File: config.mk
export PLATFORM = ihp-sg13g2
export DESIGN_NAME = cmp_event_log
export DESIGN_NICKNAME = d
export VERILOG_FILES = /design/src/rtl/cmp_event_log_pkg.sv /design/src/rtl/cmp_event_log_chan.sv /design/src/rtl/cmp_event_log.sv
export SDC_FILE = /design/constraint.sdc
export NUM_CORES = 1
export LEC_CHECK = 0
export BUFFER_PORTS_ARGS = -buffer_cell sg13g2_buf_2
export CAP_MARGIN = 10
export CELL_PAD_IN_SITES_DETAIL_PLACEMENT = 2
export CELL_PAD_IN_SITES_GLOBAL_PLACEMENT = 2
export CORE_AREA = 25 25 434 437
export CTS_BUF_LIST = sg13g2_buf_4 sg13g2_buf_8
export DETAILED_ROUTE_END_ITERATION = 8
export DIE_AREA = 0 0 459 462
export PLACE_DENSITY = 0.9
export RECOVER_POWER = 50
export SETUP_SLACK_MARGIN = 0.4
export SLEW_MARGIN = 20
export SYNTH_ARGS = -nofsm -noshare
export SYNTH_HDL_FRONTEND = slang
export SYNTH_HIERARCHICAL = 1
export SYNTH_SLANG_ARGS = --single-unit
File: constraint.sdc
create_clock -name clk -period 1.7 [get_ports clk]
set_input_delay 0.17 -clock clk [delete_from_list [all_inputs] [get_ports clk]]
set_output_delay 0.17 -clock clk [all_outputs]
set_load 0.05 [all_outputs]
File: src/rtl/cmp_event_log_pkg.sv
// Address map and control-bit layout shared by the event log and its channels.
package cmp_event_log_pkg;

    localparam logic [7:0] ADDR_NOW  = 8'h00;
    localparam logic [7:0] ADDR_SEEN = 8'h01;
    localparam logic [7:0] ADDR_CTRL = 8'h02;
    localparam logic [7:0] BASE_TS   = 8'h10;
    localparam logic [7:0] BASE_CNT  = 8'h20;

    localparam int CTRL_FREEZE = 0;
    localparam int CTRL_CLEAR  = 1;
    localparam int WRAP_BIT    = 31;

endpackage

File: src/rtl/cmp_event_log_chan.sv
// One channel record: last-event timestamp, saturating count and sticky seen flag.
// Clear beats everything; a same-cycle event beats clear-on-read so no event is lost.
module cmp_event_chan #(
    parameter int TW = 32,
    parameter int CW = 16
) (
    input  logic          clk,
    input  logic          rst_n,
    input  logic          evt,
    input  logic [TW-1:0] now,
    input  logic          freeze,
    input  logic          clear,
    input  logic          seen_clr,
    output logic [TW-1:0] ts,
    output logic [CW-1:0] cnt,
    output logic          seen
);
    import cmp_event_log_pkg::*;

    always_ff @(posedge clk or negedge rst_n) begin
        if (!rst_n) begin
            ts   <= '0;
            cnt  <= '0;
            seen <= 1'b0;
        end else if (clear) begin
            ts   <= '0;
            cnt  <= '0;
            seen <= 1'b0;
        end else begin
            if (evt && !freeze) begin
                ts <= now;
                if (cnt != '1)
                    cnt <= cnt + CW'(1);
            end
            if (evt)
                seen <= 1'b1;
            else if (seen_clr)
                seen <= 1'b0;
        end
    end

endmodule

File: src/rtl/cmp_event_log.sv
// Per-channel cmp_event capture with a two-stage local-bus read pipeline.
// Reads of 0x01 snapshot seen/wrap at the request edge so the returned word is pre-clear.
module cmp_event_log #(
    parameter int NCH = 12,
    parameter int TW  = 32,
    parameter int CW  = 16
) (
    input  logic           clk,
    input  logic           rst_n,
    input  logic [NCH-1:0] cmp_event,
    input  logic [7:0]     lb_addr,
    input  logic           lb_write,
    input  logic [31:0]    lb_data,
    input  logic           lb_read,
    output logic [31:0]    lb_dout,
    output logic           lb_rvalid
);
    import cmp_event_log_pkg::*;

    logic [TW-1:0]           now;
    logic                    wrap;
    logic                    freeze;
    logic                    ctrl_wr;
    logic                    clear;
    logic                    seen_rd;
    logic [NCH-1:0]          seen;
    logic [NCH-1:0][TW-1:0]  ts;
    logic [NCH-1:0][CW-1:0]  cnt;
    logic [31:0]             seen_word;
    logic                    rd_vld;
    logic [7:0]              rd_addr;
    logic [31:0]             rd_seen;
    logic [31:0]             rd_word;
    logic                    unused_data;

    assign ctrl_wr     = lb_write && (lb_addr == ADDR_CTRL);
    assign clear       = ctrl_wr && lb_data[CTRL_CLEAR];
    assign seen_rd     = lb_read && (lb_addr == ADDR_SEEN);
    assign unused_data = ^lb_data[31:2];

    for (genvar n = 0; n < NCH; n++) begin : g_chan
        cmp_event_chan #(.TW(TW), .CW(CW)) u_chan (
            .clk      (clk),
            .rst_n    (rst_n),
            .evt      (cmp_event[n]),
            .now      (now),
            .freeze   (freeze),
            .clear    (clear),
            .seen_clr (seen_rd),
            .ts       (ts[n]),
            .cnt      (cnt[n]),
            .seen     (seen[n])
        );
    end

    always_ff @(posedge clk or negedge rst_n) begin
        if (!rst_n) begin
            now    <= '0;
            wrap   <= 1'b0;
            freeze <= 1'b0;
        end else begin
            now <= now + TW'(1);
            if (clear)
                wrap <= 1'b0;
            else if (&now)
                wrap <= 1'b1;
            else if (seen_rd)
                wrap <= 1'b0;
            if (ctrl_wr)
                freeze <= lb_data[CTRL_FREEZE];
        end
    end

    always_comb begin
        seen_word           = '0;
        seen_word[NCH-1:0]  = seen;
        seen_word[WRAP_BIT] = wrap;
    end

    always_comb begin
        rd_word = '0;
        if (rd_addr == ADDR_NOW)
            rd_word = 32'(now);
        if (rd_addr == ADDR_SEEN)
            rd_word = rd_seen;
        if (rd_addr == ADDR_CTRL)
            rd_word[CTRL_FREEZE] = freeze;
        for (int n = 0; n < NCH; n++) begin
            if (rd_addr == BASE_TS + 8'(n))
                rd_word = 32'(ts[n]);
            if (rd_addr == BASE_CNT + 8'(n))
                rd_word = 32'(cnt[n]);
        end
    end

    always_ff @(posedge clk or negedge rst_n) begin
        if (!rst_n) begin
            rd_vld    <= 1'b0;
            rd_addr   <= '0;
            rd_seen   <= '0;
            lb_rvalid <= 1'b0;
            lb_dout   <= '0;
        end else begin
            rd_vld    <= lb_read;
            lb_rvalid <= rd_vld;
            if (lb_read) begin
                rd_addr <= lb_addr;
                rd_seen <= seen_word;
            end
            if (rd_vld)
                lb_dout <= rd_word;
        end
    end

endmodule
==> results of run 1 <==
## cells by family (layout without fill, tap and decap cells)
logic type,Yosys count,after routing,share of synthesized area
AOI/OAI and AO/OA,922,922,0.137
buffers and inverters,412,1514,0.0525
DFF,677,677,0.513
and+or+nand+nor,1632,1632,0.220
muxes,110,110,0.0383
xor gates and xnor gates,175,175,0.0393
## metal layers
| layer | vias up | wire length [um] | global-route usage | part of all wire |
|---|---|---|---|---|
| Metal3 | 5717 | 125000 | 0.235 | 0.37 |
| Metal5 | - | 2000 | 0.00198 | 0.0059 |
| Metal4 | 286 | 67800 | 0.0582 | 0.20 |
| Metal2 | 23300 | 145000 | 0.428 | 0.43 |
| Metal1 | 16500 | - | - | - |
## registers in the layout (all words and copies together), names as in the netlist
name / flops
g_chan.u_chan/cnt: 192
rd_seen: 13
now: 32
g_chan.u_chan/ts: 384
g_chan.u_chan/seen: 12
lb_rvalid: 1
lb_dout: 32
wrap: 1
rd_addr: 8
freeze: 1
rd_vld: 1
## cell usage after synthesis (5+ instances only)
| cell | number |
|---|---|
| nand2_1 | 912 |
| dfrbpq_1 | 677 |
| a21oi_1 | 498 |
| o21ai_1 | 206 |
| buf_1 | 195 |
| a22oi_1 | 185 |
| nand3_1 | 144 |
| xnor2_1 | 143 |
| nor2_1 | 94 |
| nor3_1 | 91 |
| inv_1 | 88 |
| mux2_1 | 86 |
| buf_2 | 76 |
| nand4_1 | 72 |
| nor4_1 | 66 |
| buf_4 | 49 |
| and4_1 | 46 |
| nand2b_1 | 42 |
| nor2b_1 | 36 |
| xor2_1 | 32 |
| nor4_2 | 31 |
| and2_1 | 28 |
| a221oi_1 | 24 |
| mux4_1 | 24 |
| and3_1 | 23 |
| nand2b_2 | 12 |
| nor3_2 | 12 |
| a21o_1 | 8 |
| or4_1 | 6 |
| or3_1 | 5 |
## cell usage in the layout (no fill, tap or decap), types with 18 or more instances in the layout
cell           count
nand2_1          876
buf_1            652
dfrbpq_1         620
a21oi_1          451
buf_8            319
buf_2            270
o21ai_1          206
a22oi_1          185
nand3_1          144
xnor2_1          143
buf_4            115
mux2_1            86
inv_1             85
nor2_1            78
nor4_2            74
nand4_1           72
nor3_1            68
dfrbpq_2          57
a21oi_2           48
buf_16            48
and4_1            42
nand2_2           37
nor3_2            35
nand2b_1          34
xor2_1            32
and2_1            25
a221oi_1          24
mux4_1            24
nor4_1            23
nand2b_2          20
dlygate4sd3_1     20
nor2_2            19
and3_1            18
nor2b_2           18
nor2b_1           18
## final timing paths
path	startpoint	to	slack, ns	cells after the start
setup / recovery	rd_addr[7]	lb_dout[1]	-0.22	12
hold / removal	cmp_event[0]	g_chan[0].u_chan/seen	0.04	3
setup reg to reg	rd_addr[7]	lb_dout[1]	-0.22	12
hold reg to reg	g_chan[1].u_chan/ts[23]	g_chan[1].u_chan/ts[23]	0.30	2
max in group asynchronous	rst_n	g_chan[6].u_chan/ts[0]	0.20	5
min in group asynchronous	rst_n	g_chan[11].u_chan/ts[28]	0.47	2
## cell type report
class / instances / area, um2 / area share
Sequential cell: 677 / 33300 / 0.406
Multi-Input combinational cell: 2839 / 29300 / 0.357
Timing Repair Buffer: 1311 / 16200 / 0.198
Clock buffer: 113 / 2670 / 0.0325
Inverter: 88 / 490 / 0.00598
Clock inverter: 2 / 12.7 / 0.000155
## per-stage QoR
stage	TNS (ns)	instance area, um2	worst slack (ns)
floorplan	0	64800	0.264
global placement	-0.777	70200	-0.0822
detailed placement	-10.55	70300	-0.274
CTS	0	77000	0.0908
global route	-2.42	81900	-0.181
finish	-2.54	81900	-0.220
## critical path: stages, from the launching register on
cell and delay (ns):
dfrbpq_2 0.20, buf_4 0.08, buf_8 0.08, or4_1 0.31
nor2_2 0.15, buf_4 0.15, buf_1 0.15, nand2b_1 0.12
nand4_1 0.09, buf_4 0.14, nor4_2 0.04, buf_2 0.12
a22oi_1 0.13
## power by group through the flow
stage	Sequential, W	Combinational [W]	Clock (W)
final	0.0257	0.00757	0.0103
after floorplan	0.0247	0.00302	0
after detailed placement	0.0254	0.00500	0
after CTS	0.0253	0.00581	0.00936
after global placement	0.0253	0.00465	0
after global routing	0.0258	0.00774	0.0105
## what timing repair did
item | 4_1_cts | 5_1_grt
endpoints found under the hold margin | 20 | 0
hold buffers | 20 | 0
pin swaps | 137 | 194
resized for setup | 387 | 494
endpoints found under the setup margin | 557 | 583
setup buffers | 169 | 221
==> summary.md, run 1 <==
| Metric | Value |
|---|---|
| Area delta synth->final | 26.8% |
| Die H | between 400 and 500 um |
| Crit path max fanout | 5 |
| Run status | finished with violations |
| Setup CP Type | reg2reg |
| Die Footprint | 212000 um2 |
| Share of cells above drive strength 1 | 0.215 |
| Sw Share | 0.283 |
| Fin. max-slew vios | 0 |
| Worst EP arrival | about 2.2 ns |
| F_max | 521 MHz |
| Setup violations, final | 31 |
| Slew headroom | 0.809 |
| Avg Inst Size Synth | 16.5 um2 |
| Min Tclk post-route | 1.92 ns |
| Initial antenna violation count | 0 |
| Mapped Cells | a little under 4000 |
| Sequential area share after synthesis | 0.513 |
| Leading post-synthesis cells by cell area | dfrbpq_1, nand2_1, a21oi_1 |
| Die X-Extent | around 460 um |
| Crit path capture type | flip-flop |
| N_taps | 0 |
| H-tree levels | 4 |
| RSZ-0062 raised after global routing | yes |
| Tightest Pin Transition | roughly 0.48 ns |
| PnR Total Power | ~0.044 W |
| Fin. Hold Viols | 0 |
| Placed cells | 4505 |
| I/O pins | 89 |
| Cell Pwr Density | between 500 and 600 nW/um2 |
| PortBufs | 58 |
| Clock latency on the worst-skew pair | approximately 0.44 ns |
| Clock Sinks | between 600 and 700 |
| #FFs+latches synth | about 680 |
| Number of diodes | 0 |
| Combinational share of power | 0.174 |
| Detailed placer's ending HPWL | approximately 180000 um |
| Data required, critical path | approximately 2.0 ns |
| Type of origin of the critical path | flip-flop |
| WL/cell | about 67 um |
| Hold slack | approximately 0.044 ns |
| RePlAce Congestion | about 0.56 |
| Row cnt | 108 |
| Warning count from the yosys run | 15 |
| CTS buffer count | roughly 100 |
| Largest net degree at the start of global routing | 17 |
| ANT nets after route | 0 |
| Number of fill cells | 10200 |
| DR DRC count | 0 |
| Clock slew at reported path FFs | approximately 0.040 ns |
| Iter 0 DRT Violations | ~7000 |
| Reg power frac | 0.591 |
| Global Route Usage Sum | 0.175 |
| CTS tree | built |
| Hold Path Class | in2reg |
| Starting density of the core | 0.388 |
| Vias/cell | slightly above 9 |
| P_int | 0.0312 W |
| Max-fanout violation count | 1 |
| Layout Skew | slightly below 0.03 ns |
| Worst IR Drop VDD | between 10 and 15 mV |
| Via Count | approximately 46000 |
| Final design utilization | 0.491 |
| Leakage | slightly below 6000 nW |
| Clk pwr share | 0.236 |
| Switching power | 0.0123 W |
| Post-synth cell types | 37 |
| Post-synth top area share | 0.513 |
| First-pass GRT wire length | slightly above 400000 um |
| Failing checks | max-fanout violations, negative setup slack |
| Deepest clock path buffer count | 3 |
| Number of max-cap violations | 0 |
| Number of global-route vias before repair | around 40000 |
| Area leader, netlist | dfrbpq_1 |
| Clk root buf | buf_8 |
| # nets final | approximately 5100 |
| Core area | about 170000 um2 |
| Mapped cell area | around 65000 um2 |
| First-pass DRT Iterations | 5 |
| Grt ovf | 0 |
| Final worst-path setup slack | -0.220 ns |
| Detailed Route WL | 339000 um |
| Final Cycle Share | 1.13 |
| Ys flop type | dfrbpq_1 |
| Non-filler cells, final | ~5000 |
| Syn_nets | roughly 4000 |
Note: power is estimated with default switching activity, not from simulation.
==> inputs of run 2 (changes only) <==
- ABC_CLOCK_PERIOD_IN_PS: unset -> 2400
- BUFFER_PORTS_ARGS: -buffer_cell sg13g2_buf_2 -> -buffer_cell sg13g2_buf_4
- CORE_AREA: 25 25 434 437 -> 25 25 397 400
- DIE_AREA: 0 0 459 462 -> 0 0 422 425
- PLACE_DENSITY: 0.9 -> 0.95
- clock period: 1.7 -> 2.4 ns (I/O delays scaled with it)
==> run 2 against run 1 <==
Sequential power down 30%; sequential cell count unchanged; critical path depth down 3; combinational power down 46%; final cell count down 11%; the flow finishes with violations (max-fanout violations); core utilization up 2.7 points; power down 33%; clock skew up 0.0069 ns; die area down 15%; clock power down 31%; global-route usage up 1.6 points.
==> summary.md, run 2 (synthesis gave the netlist of run 1 again) <==
| Metric | Value |
|---|---|
| Number of fill cells | 8371 |
| # nets final | between 4000 and 5000 |
| Metal3 wire length | about 110000 um |
| Most common cell after layout, fill and taps aside | nand2_1 |
| Reg2Reg Setup Slack | 0.25 ns |
| Setup TNS | 0 ns |
| ANT nets after route | 0 |
| Leakage | around 4500 nW |
| Clock slew at reported path FFs | around 0.050 ns |
| Reg2reg end | lb_dout[7] |
| Critical path startpoint | rd_addr[0] |
| Die H | 425 um |
| N_taps | 0 |
| Via Count | 41200 |
| Worst IR Drop VDD | between 15 and 20 mV |
| Placed cells | ~4300 |
| Metal4 WL | approximately 56000 um |
| Metal2 wire length | 124000 um |
| DR DRC count | 0 |
| Detailed placer's ending HPWL | 179000 um |
| Crit path max fanout | 8 |
| Origin of the critical flop-to-flop path | rd_addr[0] |
| Row cnt | 98 |
| Commonest non-fill, non-tap cells in the layout | nand2_1, dfrbpq_1, buf_1 |
| Share of cells above drive strength 1 | 0.0914 |
| Grt ovf | 0 |
| Min-Delay Path Depth | 3 |
| Layout Skew | approximately 0.036 ns |
| Cell Pwr Density | 411 nW/um2 |
| Final design utilization | 0.518 |
| Max-fanout violation count | 1 |
| Clock latency on the worst-skew pair | between 0.4 and 0.5 ns |
| Max reg flops | ~380 |
| Deepest clock path buffer count | 3 |
| Tightest Pin Transition | 0.656 ns |
| Sequential cell area | about 33000 um2 |
| Run status | finished with violations |
| Largest regs | g_chan.u_chan/ts: 384 flops, g_chan.u_chan/cnt: 192 flops |
| CTS buffer count | about 100 |
| First-pass GRT wire length | approximately 380000 um |
| Setup CP Type | reg2reg |
| H-tree levels | 4 |
| Largest net degree at the start of global routing | 17 |
| Top reg by flops | g_chan.u_chan/ts |
| Crit path capture type | flip-flop |
| Global Route Usage Sum | 0.191 |
| Clock Sinks | around 680 |
| WL/cell | between 60 and 70 um |
| Clk root buf | buf_8 |
| Number of global-route vias before repair | about 38000 |
| Fin. Hold Viols | 0 |
| Vias/cell | approximately 9.2 |
| Iter 0 DRT Violations | just under 6000 |
| Failing checks | max-fanout violations |
| Hold Path Class | in2reg |
| Setup violations, final | 0 |
| Min Tclk post-route | 2.15 ns |
| Fin. max-slew vios | 0 |
| PortBufs | 58 |
| RSZ-0062 raised after global routing | yes |
| First-pass DRT Iterations | 5 |
| Number of max-cap violations | 0 |
| Final Cycle Share | 0.897 |
| Die X-Extent | approximately 420 um |
| Hold Crit Endpoint | freeze |
| Slew headroom | 0.738 |
| Die Footprint | around 180000 um2 |
| I/O pins | 89 |
| Data required, critical path | around 2.7 ns |
| Non-filler cells, final | between 4000 and 5000 |
| Multi-input logic area | approximately 28000 um2 |
| Number of diodes | 0 |
| Starting density of the core | 0.470 |
| Area delta synth->final | 10.4% |
| Worst EP arrival | between 2 and 2.5 ns |
| Type of origin of the critical path | flip-flop |
| Detailed Route WL | approximately 290000 um |
| RePlAce Congestion | approximately 0.53 |
| F_max | 464 MHz |
| Worst Hold Launch | lb_write |
| Core area | approximately 140000 um2 |
| Reg2Reg Depth | 9 |
| CTS tree | built |
| Initial antenna violation count | 0 |
-- run 2: cell type report --
type	instances	area share
Clock buffer	114	0.0377
Inverter	88	0.00674
Multi-Input combinational cell	2839	0.396
Sequential cell	677	0.465
Timing Repair Buffer	767	0.0946
-- run 2: worst max-delay path by stage --
stage | cells past startpoint | slack (ns) | to
2_1_floorplan | 8 | 0.72 | g_chan[0].u_chan/cnt[15]
4_1_cts | 9 | 0.36 | lb_dout[7]
3_3_place_gp | 9 | 0.38 | lb_dout[1]
5_1_grt | 8 | 0.26 | lb_dout[7]
3_5_place_dp | 12 | 0.23 | g_chan[3].u_chan/cnt[9]
6_report | 9 | 0.25 | lb_dout[7]
-- run 2: report_power, final --
part / switching (W) / internal, W / total, W
sequential: 0.00152 / 0.0166 / 0.0181
clock: 0.00359 / 0.00350 / 0.00710
combinational: 0.00271 / 0.00135 / 0.00406
-- run 2: metrics by stage --
step	total power (W)	hold slack (ns)	cell area, um2	setup slack (ns)
after floorplan	0.0196	0.192	64600	0.722
after global placement	0.0211	0.283	67800	0.384
after detailed placement	0.0215	0.288	67800	0.229
after CTS	0.0284	0.00248	71000	0.362
after global routing	0.0296	0.0276	71300	0.261
final	0.0293	0.112	71300	0.247
-- run 2: worst max-delay path, cell delays in order, from the launching register on --
cell      delay [ns]
dfrbpq_1        0.27
buf_4           0.19
buf_2           0.21
buf_1           0.18
buf_1           0.26
mux2_1          0.26
a22oi_1         0.12
o21ai_1         0.14
nor4_2          0.26
a22oi_1         0.11
-- run 2: timing repair --
action | in CTS | in global routing
endpoints found under the setup margin | 31 | 45
setup buffers | 9 | 16
hold endpoints to repair | 17 | 5
gates resized for setup | 27 | 51
pin swaps | 3 | 15
hold buffers | 19 | 4
-- run 2: per-layer routing --
metal,share of wire,global-route usage
Metal4,0.20,0.0699
Metal2,0.43,0.467
Metal3,0.37,0.252
Metal5,0.0056,0.00102
==> inputs of run 3 (changes only) <==
- CELL_PAD_IN_SITES_DETAIL_PLACEMENT: 2 -> 0
- CELL_PAD_IN_SITES_GLOBAL_PLACEMENT: 2 -> 1
- CORE_AREA: 25 25 397 400 -> 25 25 386 389
- CTS_CLUSTER_DIAMETER: unset -> 40
- DIE_AREA: 0 0 422 425 -> 0 0 411 414
- PLACE_DENSITY: 0.95 -> 0.92
==> run 3 against run 2 <==
The flow still finishes with violations (max-fanout violations); sequential power about the same; setup slack better by 0.20 ns; core utilization rose by 5.1 points; hold slack better by 0.11 ns; die area is 5.1% lower; wire length shrank 37%; combinational power decreased by 19%; non-clock buffer count shrank 6; clock skew shrank 0.018 ns; design area is 3.4% higher; critical endpoint is now lb_dout[22]; highest routed layer unchanged.
==> summary.md, run 3 (synthesis gave the netlist of run 1 again) <==
| Metric | Value |
|---|---|
| Run status | finished with violations |
| Failing checks | max-fanout violations |
| Fin. max-slew vios | 0 |
| Largest net degree at the start of global routing | 17 |
| CTS buffer count | approximately 170 |
| # nets final | around 4600 |
| DR DRC count | 0 |
| Detailed Route WL | between 150000 and 200000 um |
| Share of cells above drive strength 1 | 0.109 |
| Metal4 WL | around 20000 um |
| Via Count | around 35000 |
| Initial antenna violation count | 1 |
| Final design utilization | 0.570 |
| I/O pins | about 90 |
| PortBufs | 58 |
| Setup violations, final | 0 |
| Data required, critical path | approximately 2.7 ns |
| Commonest non-fill, non-tap cells in the layout | nand2_1, dfrbpq_1, buf_1 |
| Number of diodes | 0 |
| Iter 0 DRT Violations | between 3000 and 4000 |
| Clock latency on the worst-skew pair | approximately 0.45 ns |
| Die Footprint | roughly 170000 um2 |
| Hold Path Class | in2reg |
| Fin. Hold Viols | 0 |
| Setup TNS | 0 ns |
| Placed cells | 4330 |
| Vias/cell | 7.50 |
| Crit path capture type | flip-flop |
| Slew headroom | 0.731 |
| Die X-Extent | 411 um |
| Row cnt | 95 |
| Worst IR Drop VDD | ~10 mV |
| Crit path max fanout | 8 |
| Layout Skew | between 0.015 and 0.02 ns |
| Final Cycle Share | 0.812 |
| Deepest clock path buffer count | 4 |
| Non-filler cells, final | 4617 |
| Clock slew at reported path FFs | 0.03 ns |
| Cell Pwr Density | 420 nW/um2 |
| Tightest Pin Transition | 0.675 ns |
| Number of global-route vias before repair | ~32000 |
| H-tree levels | 5 |
| Hold slack | about 0.23 ns |
| Grt ovf | 0 |
| Worst path slowest cell | nor3_2 |
| Metal3 wire length | between 80000 and 90000 um |
| Worst path top cell family by delay | buffers and inverters |
| Number of max-cap violations | 0 |
| Min Tclk post-route | just under 2 ns |
| Metal2 wire length | around 79000 um |
| Clk root buf | buf_8 |
| RSZ-0062 raised after global routing | yes |
| Setup CP Type | reg2reg |
| Starting density of the core | 0.499 |
| Leakage | between 3000 and 4000 nW |
| PnR Total Power | between 0.03 and 0.04 W |
| Die H | 414 um |
| N_taps | 0 |
| Crit path largest cell delay | roughly 0.28 ns |
| CTS tree | built |
| Max-fanout violation count | 1 |
| Most common cell after layout, fill and taps aside | nand2_1 |
| Detailed placer's ending HPWL | roughly 140000 um |
| First-pass GRT wire length | 261000 um |
| F_max | just over 500 MHz |
| ANT nets after route | 0 |
| Worst EP arrival | ~2.3 ns |
| Crit path cell chain | buf_1 -> nand2b_1 -> nor3_2 -> buf_2 -> buf_1 -> a22oi_1 -> o21ai_1 -> o21ai_1 -> a22oi_1 |
| Top reg by flops | g_chan.u_chan/ts |
| WP buf/inv | 3 |
| Global Route Usage Sum | 0.134 |
| First-pass DRT Iterations | 5 |
| Clock Sinks | a little under 700 |
| Max reg flops | 384 |
| Largest regs | g_chan.u_chan/ts: 384 flops, g_chan.u_chan/cnt: 192 flops |
| Type of origin of the critical path | flip-flop |
| WL/cell | slightly below 40 um |
| RePlAce Congestion | ~0.57 |
| Area delta synth->final | 14.2% |
| Core area | around 130000 um2 |
==> run 3: changes by cell type in the layout (fill, tap and decap cells not counted), moves of 3 or more <==
cell     change
inv_4        +9
nor2b_1      +3
buf_8       +93
buf_2       -19
inv_2       +24
buf_1        +9
nor2b_2      -3
inv_1       +20
nor2_2       -4
nor2_1       +4
buf_4        -7
==> run 3: final cells by class <==
cell class	instances	area (um2)
Clock buffer	197	4650
Clock inverter	55	419
Fill cell	6795	55700
Inverter	88	479
Multi-Input combinational cell	2839	28200
Sequential cell	677	33200
Timing Repair Buffer	761	6850
==> run 3: path summary, 6_finish.rpt <==
| check | slack, ns | depth (start not counted) | start | to |
|---|---|---|---|---|
| max | 0.45 | 9 | rd_addr[3] | lb_dout[22] |
| min | 0.23 | 5 | lb_data[1] | g_chan[7].u_chan/seen |
| max reg2reg | 0.45 | 9 | rd_addr[3] | lb_dout[22] |
| min reg2reg | 0.29 | 2 | g_chan[4].u_chan/ts[23] | g_chan[4].u_chan/ts[23] |
| max in group asynchronous | 1.09 | 5 | rst_n | g_chan[1].u_chan/cnt[9] |
| min in group asynchronous | 0.45 | 2 | rst_n | g_chan[10].u_chan/ts[27] |
==> run 3: per-stage QoR <==
step	setup slack (ns)	instance area (um2)
after floorplan	0.722	64600
after global placement	0.0816	68100
after detailed placement	0.0719	68100
after CTS	0.401	73600
after global routing	0.367	73800
final	0.450	73800
==> run 3: layer usage <==
layer,GRT usage,vias to the layer above,share of wire
Metal1,-,15600,-
Metal2,0.315,16500,0.44
Metal3,0.214,2344,0.44
Metal4,0.0134,151,0.11
Metal5,0.00196,-,0.0097
==> run 3: repair_timing <==
item	in CTS	in global routing
setup buffers	6	7
resized for setup	6	28
endpoints found under the hold margin	22	0
hold buffers	22	0
pin swaps	4	4
setup endpoints to repair	28	123
==> run 3: worst register-to-register path, stage by stage, from the launching register on <==
cell	delay (ns)
dfrbpq_1	0.27
buf_1	0.15
nand2b_1	0.16
nor3_2	0.28
buf_2	0.21
buf_1	0.21
a22oi_1	0.13
o21ai_1	0.16
o21ai_1	0.14
a22oi_1	0.10
==> run 3: report_power, final <==
group | internal, W | switching, W
clock | 0.00615 | 0.00366
sequential | 0.0166 | 0.00120
combinational | 0.00132 | 0.00198
